===== src/rtl/map_bram_if.sv =====
// Bundle of the render read port, the game read/write port and the map BRAM
// port shared between map_bram_arbiter and whatever drives it.
interface map_bram_if #(
   parameter int ADDR_W = 19,
   parameter int DATA_W = 16
);
   logic              r_req;
   logic [ADDR_W-1:0] r_addr;
   logic              r_gnt;
   logic [DATA_W-1:0] r_rdata;
   logic              r_rvalid;

   logic              g_req;
   logic              g_we;
   logic [ADDR_W-1:0] g_addr;
   logic [DATA_W-1:0] g_wdata;
   logic              g_gnt;
   logic [DATA_W-1:0] g_rdata;
   logic              g_rvalid;

   logic [ADDR_W-1:0] bram_addr;
   logic              bram_wr;
   logic [DATA_W-1:0] bram_dwrite;
   logic [DATA_W-1:0] bram_data;

   modport slave (
      input  r_req, r_addr, g_req, g_we, g_addr, g_wdata, bram_data,
      output r_gnt, r_rdata, r_rvalid, g_gnt, g_rdata, g_rvalid,
             bram_addr, bram_wr, bram_dwrite
   );

   modport master (
      output r_req, r_addr, g_req, g_we, g_addr, g_wdata, bram_data,
      input  r_gnt, r_rdata, r_rvalid, g_gnt, g_rdata, g_rvalid,
             bram_addr, bram_wr, bram_dwrite
   );
endinterface


===== src/rtl/map_bram_arbiter.sv =====
// Two-port arbiter onto a single map BRAM: render reads have priority, game
// accesses win after STARVE_LIMIT consecutive denied cycles (legal 1..15).
module map_bram_arbiter #(
   parameter int ADDR_W       = 19,
   parameter int DATA_W       = 16,
   parameter int STARVE_LIMIT = 4
) (
   input  logic      clk,
   input  logic      rst,
   map_bram_if.slave bus
);
   typedef enum logic [1:0] {
      OWN_NONE = 2'd0,
      OWN_RND  = 2'd1,
      OWN_GAME = 2'd2
   } owner_e;

   localparam logic [3:0] LIMIT = 4'(STARVE_LIMIT);

   logic              r_gnt, g_gnt;
   logic [3:0]        starve_q, starve_d;
   logic [ADDR_W-1:0] addr_q, addr_d;
   logic              wr_q, wr_d;
   logic [DATA_W-1:0] dwr_q, dwr_d;
   owner_e            own_d;
   owner_e            own_pipe_q [2];
   logic [DATA_W-1:0] r_rdata_q, r_rdata_d, g_rdata_q, g_rdata_d;
   logic              r_rvalid_q, r_rvalid_d, g_rvalid_q, g_rvalid_d;

   // Grants are combinational and forced low during reset.
   always_comb begin
      g_gnt = 1'b0;
      r_gnt = 1'b0;
      if (!rst) begin
         g_gnt = bus.g_req && (!bus.r_req || (starve_q == LIMIT));
         r_gnt = bus.r_req && !g_gnt;
      end
   end

   always_comb begin
      starve_d = 4'd0;
      if (bus.g_req && !g_gnt)
         starve_d = (starve_q == LIMIT) ? starve_q : starve_q + 4'd1;

      addr_d = addr_q;
      wr_d   = 1'b0;
      dwr_d  = dwr_q;
      own_d  = OWN_NONE;
      if (g_gnt) begin
         addr_d = bus.g_addr;
         wr_d   = bus.g_we;
         dwr_d  = bus.g_wdata;
         own_d  = bus.g_we ? OWN_NONE : OWN_GAME;
      end else if (r_gnt) begin
         addr_d = bus.r_addr;
         own_d  = OWN_RND;
      end

      // Pipe slot 1 lines up with bram_data for the access issued two cycles ago.
      r_rdata_d  = r_rdata_q;
      g_rdata_d  = g_rdata_q;
      r_rvalid_d = 1'b0;
      g_rvalid_d = 1'b0;
      case (own_pipe_q[1])
         OWN_RND: begin
            r_rdata_d  = bus.bram_data;
            r_rvalid_d = 1'b1;
         end
         OWN_GAME: begin
            g_rdata_d  = bus.bram_data;
            g_rvalid_d = 1'b1;
         end
         default: ;
      endcase
   end

   always_ff @(posedge clk) begin
      if (rst) begin
         starve_q      <= 4'd0;
         addr_q        <= '0;
         wr_q          <= 1'b0;
         dwr_q         <= '0;
         own_pipe_q[0] <= OWN_NONE;
         own_pipe_q[1] <= OWN_NONE;
         r_rdata_q     <= '0;
         g_rdata_q     <= '0;
         r_rvalid_q    <= 1'b0;
         g_rvalid_q    <= 1'b0;
      end else begin
         starve_q      <= starve_d;
         addr_q        <= addr_d;
         wr_q          <= wr_d;
         dwr_q         <= dwr_d;
         own_pipe_q[0] <= own_d;
         own_pipe_q[1] <= own_pipe_q[0];
         r_rdata_q     <= r_rdata_d;
         g_rdata_q     <= g_rdata_d;
         r_rvalid_q    <= r_rvalid_d;
         g_rvalid_q    <= g_rvalid_d;
      end
   end

   assign bus.r_gnt       = r_gnt;
   assign bus.g_gnt       = g_gnt;
   assign bus.r_rdata     = r_rdata_q;
   assign bus.r_rvalid    = r_rvalid_q;
   assign bus.g_rdata     = g_rdata_q;
   assign bus.g_rvalid    = g_rvalid_q;
   assign bus.bram_addr   = addr_q;
   assign bus.bram_wr     = wr_q;
   assign bus.bram_dwrite = dwr_q;
endmodule


===== src/flat_wrapper.sv =====
// flat-port wrapper written by rule: the top's interface ports become plain ports
module map_bram_arbiter_flat 
#(
   parameter int ADDR_W       = 19,
   parameter int DATA_W       = 16,
   parameter int STARVE_LIMIT = 4
)
  (clk, rst, bus_r_req, bus_r_addr, bus_g_req, bus_g_we, bus_g_addr, bus_g_wdata, bus_bram_data, bus_r_gnt, bus_r_rdata, bus_r_rvalid, bus_g_gnt, bus_g_rdata, bus_g_rvalid, bus_bram_addr, bus_bram_wr, bus_bram_dwrite);
  map_bram_if #(.ADDR_W(ADDR_W), .DATA_W(DATA_W)) bus_i ();
  input  logic clk;
  input  logic rst;
  input wire logic [$bits(bus_i.r_req)-1:0] bus_r_req;
  input wire logic [$bits(bus_i.r_addr)-1:0] bus_r_addr;
  input wire logic [$bits(bus_i.g_req)-1:0] bus_g_req;
  input wire logic [$bits(bus_i.g_we)-1:0] bus_g_we;
  input wire logic [$bits(bus_i.g_addr)-1:0] bus_g_addr;
  input wire logic [$bits(bus_i.g_wdata)-1:0] bus_g_wdata;
  input wire logic [$bits(bus_i.bram_data)-1:0] bus_bram_data;
  output wire logic [$bits(bus_i.r_gnt)-1:0] bus_r_gnt;
  output wire logic [$bits(bus_i.r_rdata)-1:0] bus_r_rdata;
  output wire logic [$bits(bus_i.r_rvalid)-1:0] bus_r_rvalid;
  output wire logic [$bits(bus_i.g_gnt)-1:0] bus_g_gnt;
  output wire logic [$bits(bus_i.g_rdata)-1:0] bus_g_rdata;
  output wire logic [$bits(bus_i.g_rvalid)-1:0] bus_g_rvalid;
  output wire logic [$bits(bus_i.bram_addr)-1:0] bus_bram_addr;
  output wire logic [$bits(bus_i.bram_wr)-1:0] bus_bram_wr;
  output wire logic [$bits(bus_i.bram_dwrite)-1:0] bus_bram_dwrite;
  assign bus_i.r_req = bus_r_req;
  assign bus_i.r_addr = bus_r_addr;
  assign bus_i.g_req = bus_g_req;
  assign bus_i.g_we = bus_g_we;
  assign bus_i.g_addr = bus_g_addr;
  assign bus_i.g_wdata = bus_g_wdata;
  assign bus_i.bram_data = bus_bram_data;
  assign bus_r_gnt = bus_i.r_gnt;
  assign bus_r_rdata = bus_i.r_rdata;
  assign bus_r_rvalid = bus_i.r_rvalid;
  assign bus_g_gnt = bus_i.g_gnt;
  assign bus_g_rdata = bus_i.g_rdata;
  assign bus_g_rvalid = bus_i.g_rvalid;
  assign bus_bram_addr = bus_i.bram_addr;
  assign bus_bram_wr = bus_i.bram_wr;
  assign bus_bram_dwrite = bus_i.bram_dwrite;
  map_bram_arbiter #(.ADDR_W(ADDR_W), .DATA_W(DATA_W), .STARVE_LIMIT(STARVE_LIMIT)) u_core (.clk(clk), .rst(rst), .bus(bus_i));
endmodule

===== config.mk =====
export PLATFORM = asap7
export DESIGN_NAME = map_bram_arbiter_flat
export DESIGN_NICKNAME = d
export VERILOG_FILES = /design/src/rtl/map_bram_if.sv /design/src/rtl/map_bram_arbiter.sv /design/src/flat_wrapper.sv
export SDC_FILE = /design/constraint.sdc
export NUM_CORES = 1
export LEC_CHECK = 0
export ABC_AREA = 1
export BUFFER_PORTS_ARGS = -buffer_cell BUFx3_ASAP7_75t_R
export CORE_MARGIN = 3
export CORE_UTILIZATION = 33
export CORNER = WC
export DETAILED_ROUTE_END_ITERATION = 10
export GPL_ROUTABILITY_DRIVEN = 0
export PLACE_DENSITY = 0.64
export SYNTH_ARGS = -nofsm -noshare
export SYNTH_HDL_FRONTEND = slang
export SYNTH_SLANG_ARGS = --single-unit

===== constraint.sdc =====
# times in ps, capacitances in fF
create_clock -name clk -period 350 [get_ports clk]
set_clock_uncertainty 10 [all_clocks]
set_input_delay 70 -clock clk [delete_from_list [all_inputs] [get_ports clk]]
set_output_delay 70 -clock clk [all_outputs]
set_load 10 [all_outputs]

==> results.toml <==
[run_status]
run_status = "finished, violations left"
violations = "setup timing"

[synthesis]
async_flop_share_pct = 0
synth_top_area_share_pct = 41.8
yosysMostFrequentCell = "INVx1"
avgSynthCellArea_um2 = 0.120
syn_inst = 453
synth_commonest_cells = "INVx1, DFFHQNx1, NOR2x1"
yosys.area.top_type = "DFFHQNx1"
synth_area_um2 = 54.4
netlist-cell-type-count = 26
ys.flop_type = "DFFHQNx1"
mappedNetlistNets = 528
ys_warn_count = 1
seq_area_frac_synth_pct = 41.8
ys_seq_elements = 78
synth_area_leaders = "DFFHQNx1, INVx1, AOI21x1"

[timing]
slew_viol_final = 0
holdWs_ps = 11.4
hold_violations = 0
fmax_ghz = 2.27
finalCritPeriodShare_pct = 126
worst_pin_slew_ps = 141
rsz0062_at_grt = "true"
slew_headroom_pct = 56.0
period_needed_ps = 440
finalSetupViolations = 32
fin_ws_ps = -89.8

[floorplan]
core_um2 = 159
ios = 147
initial_core_util_pct = 34.2
fp-row-count = 46
fp.dieW_um = 18.8
fp.dieH_um = 18.8
die_area_um2 = 355

[setup_path]
worstPathRequired_ps = 270
crit_type = "flip-flop to primary output"
cp.arrival_ps = 360
cp-end-kind = "primary output"
worst_setup_path_start_kind = "flip-flop"
cp_max_fo = 2
rr_worst_depth = 9

[routing]
ant_nets = 0
first_pass_iters = 4
dr_wl_m4_um = 234
avgRoutedWirePerCell_um = 2.06
vias = 3940
drc = 0
wl_m2_um = 539
routed_wl_mm = 1.43
m3WireLength_um = 538
drtIter0Drc = 51
viasPerCell = 5.66

[finish]
fin_nets = 674
drive_gt1_share_pct = 45.2
register_area_um2 = 22.7
final_util_pct = 44.9
multiInputGateArea_um2 = 21.3
design_area_um2 = 71.4
num-fill-cells = 782
antennaDiodeCount = 0
area_growth_pct = 31.3

[clocking]
cts_sinks = 78
clk_latency_ps = 93
cts_tree = "built"
htreeDepth = 3
cts.path.max_buffers = 2
clkTransAtPathRegs_ps = 37
clockRootBuffer = "BUFx4"
cts_buffers = 9

[power]
peakVddDrop_uv = 1770
power.density_nw_per_um2 = 7110
p_leak_nw = 1010

[global_routing]
grt_start_max_net_pins = 34
grt_use_total_pct = 4.90
grt_overflow = 0
grt_pass1_vias = 3859
grt_pass1_wl_mm = 2.18

[place]
io_buffers = 146
place_area_um2 = 66.4
dp_hpwl_mm = 1.13

[run]
maxCapViolations = 0

[hold_path]
hold_path_depth = 2
hold_path.class = "input pin to flip-flop"
## area by class of cell
class,count,share of cell area (%)
Clock inverter,3,0.306
Multi-Input combinational cell,202,29.8
Clock buffer,13,2.76
Sequential cell,78,31.9
Timing Repair Buffer,192,24.2
Inverter,116,7.31
Tap cell,92,3.76
## state kept, by name, summed over array words and instances, names as in the netlist
signal / cells
u_core.starve_q: 4
u_core.bus.g_rdata: 16
u_core.bus.bram_addr: 19
u_core.bus.r_rdata: 16
u_core.bus.bram_wr: 1
u_core.bus.r_rvalid: 1
u_core.bus.g_rvalid: 1
u_core.own_pipe_q: 4
u_core.bus.bram_dwrite: 16
## path summary, 6_finish.rpt
check	startpoint	end	slack, ps
min reg2reg	u_core.own_pipe_q[0][1]$_SDFF_PP0_	u_core.own_pipe_q[0][3]$_SDFF_PP0_	58
max reg2reg	u_core.starve_q[0]$_SDFFE_PP0N_	u_core.bus.bram_addr[17]$_SDFFE_PP0P_	-18
max	u_core.starve_q[1]$_SDFFE_PP0N_	bus_r_gnt	-90
min	bus_bram_data[3]	u_core.bus.g_rdata[3]$_SDFFE_PP0P_	11
## routing by layer
metal / track usage, % / share of wire (%)
M5: 2.97 / 8.2
M4: 4.33 / 16
M2: 9.66 / 38
M6: 0 / 0
M7: 0 / 0
M3: 7.59 / 38
## stage by stage
stage,setup WS [ps],total power [mW],TNS (ps),cells
3_3_place_gp,-0.657,0.348,-0.657,653
2_1_floorplan,-31.7,0.317,-31.7,453
3_5_place_dp,-5.61,0.349,-87.4,653
4_1_cts,-95.8,0.511,-736,694
5_1_grt,-107,0.522,-1049,696
6_report,-89.8,0.507,-508,696
## power breakdown
group | internal (mW) | switching [mW] | total, mW | leakage, nW
Sequential | 0.219 | 0.00511 | 0.224 | 208
Clock | 0.0894 | 0.0727 | 0.162 | 40.7
Combinational | 0.0479 | 0.0721 | 0.121 | 760
Total | 0.356 | 0.150 | 0.507 | 1010
## logic make-up after synthesis
family | Yosys count | synth area share [%]
buffers and inverters | 173 | 19.1
DFF | 78 | 41.8
xor gates and xnor gates | 1 | 0.295
and+or+nand+nor | 93 | 15.8
AOI/OAI and AO/OA | 108 | 23.0
## repair_timing
item,in CTS,in global routing
endpoints found under the hold margin,23,0
gates resized for setup,15,6
gates cloned,2,1
setup buffers,3,1
endpoints found under the setup margin,23,41
hold buffers,20,0
pin swaps,5,3
## critical path, cell delays in order (launching register included)
cell and delay (ps):
DFFHQNx1 98, NAND2x2 31, INVx2 14, NAND2x1 17
AOI21x1 25, NOR2x2 21, AND2x4 31, BUFx12f 27
## cells in the final DEF (no fill, tap or decap), drive strengths merged
cell type / count
AOI21: 39
NAND3: 1
XOR2: 1
OR3: 1
AO21: 19
AND3: 3
OA21: 1
AND4: 2
NOR2: 45
INV: 119
OR2: 2
AND2: 2
BUF: 205
NAND2: 37
OAI21: 1
AO22: 16
OA211: 32
DFFHQN: 78
Note: power is estimated with default switching activity, not from simulation.
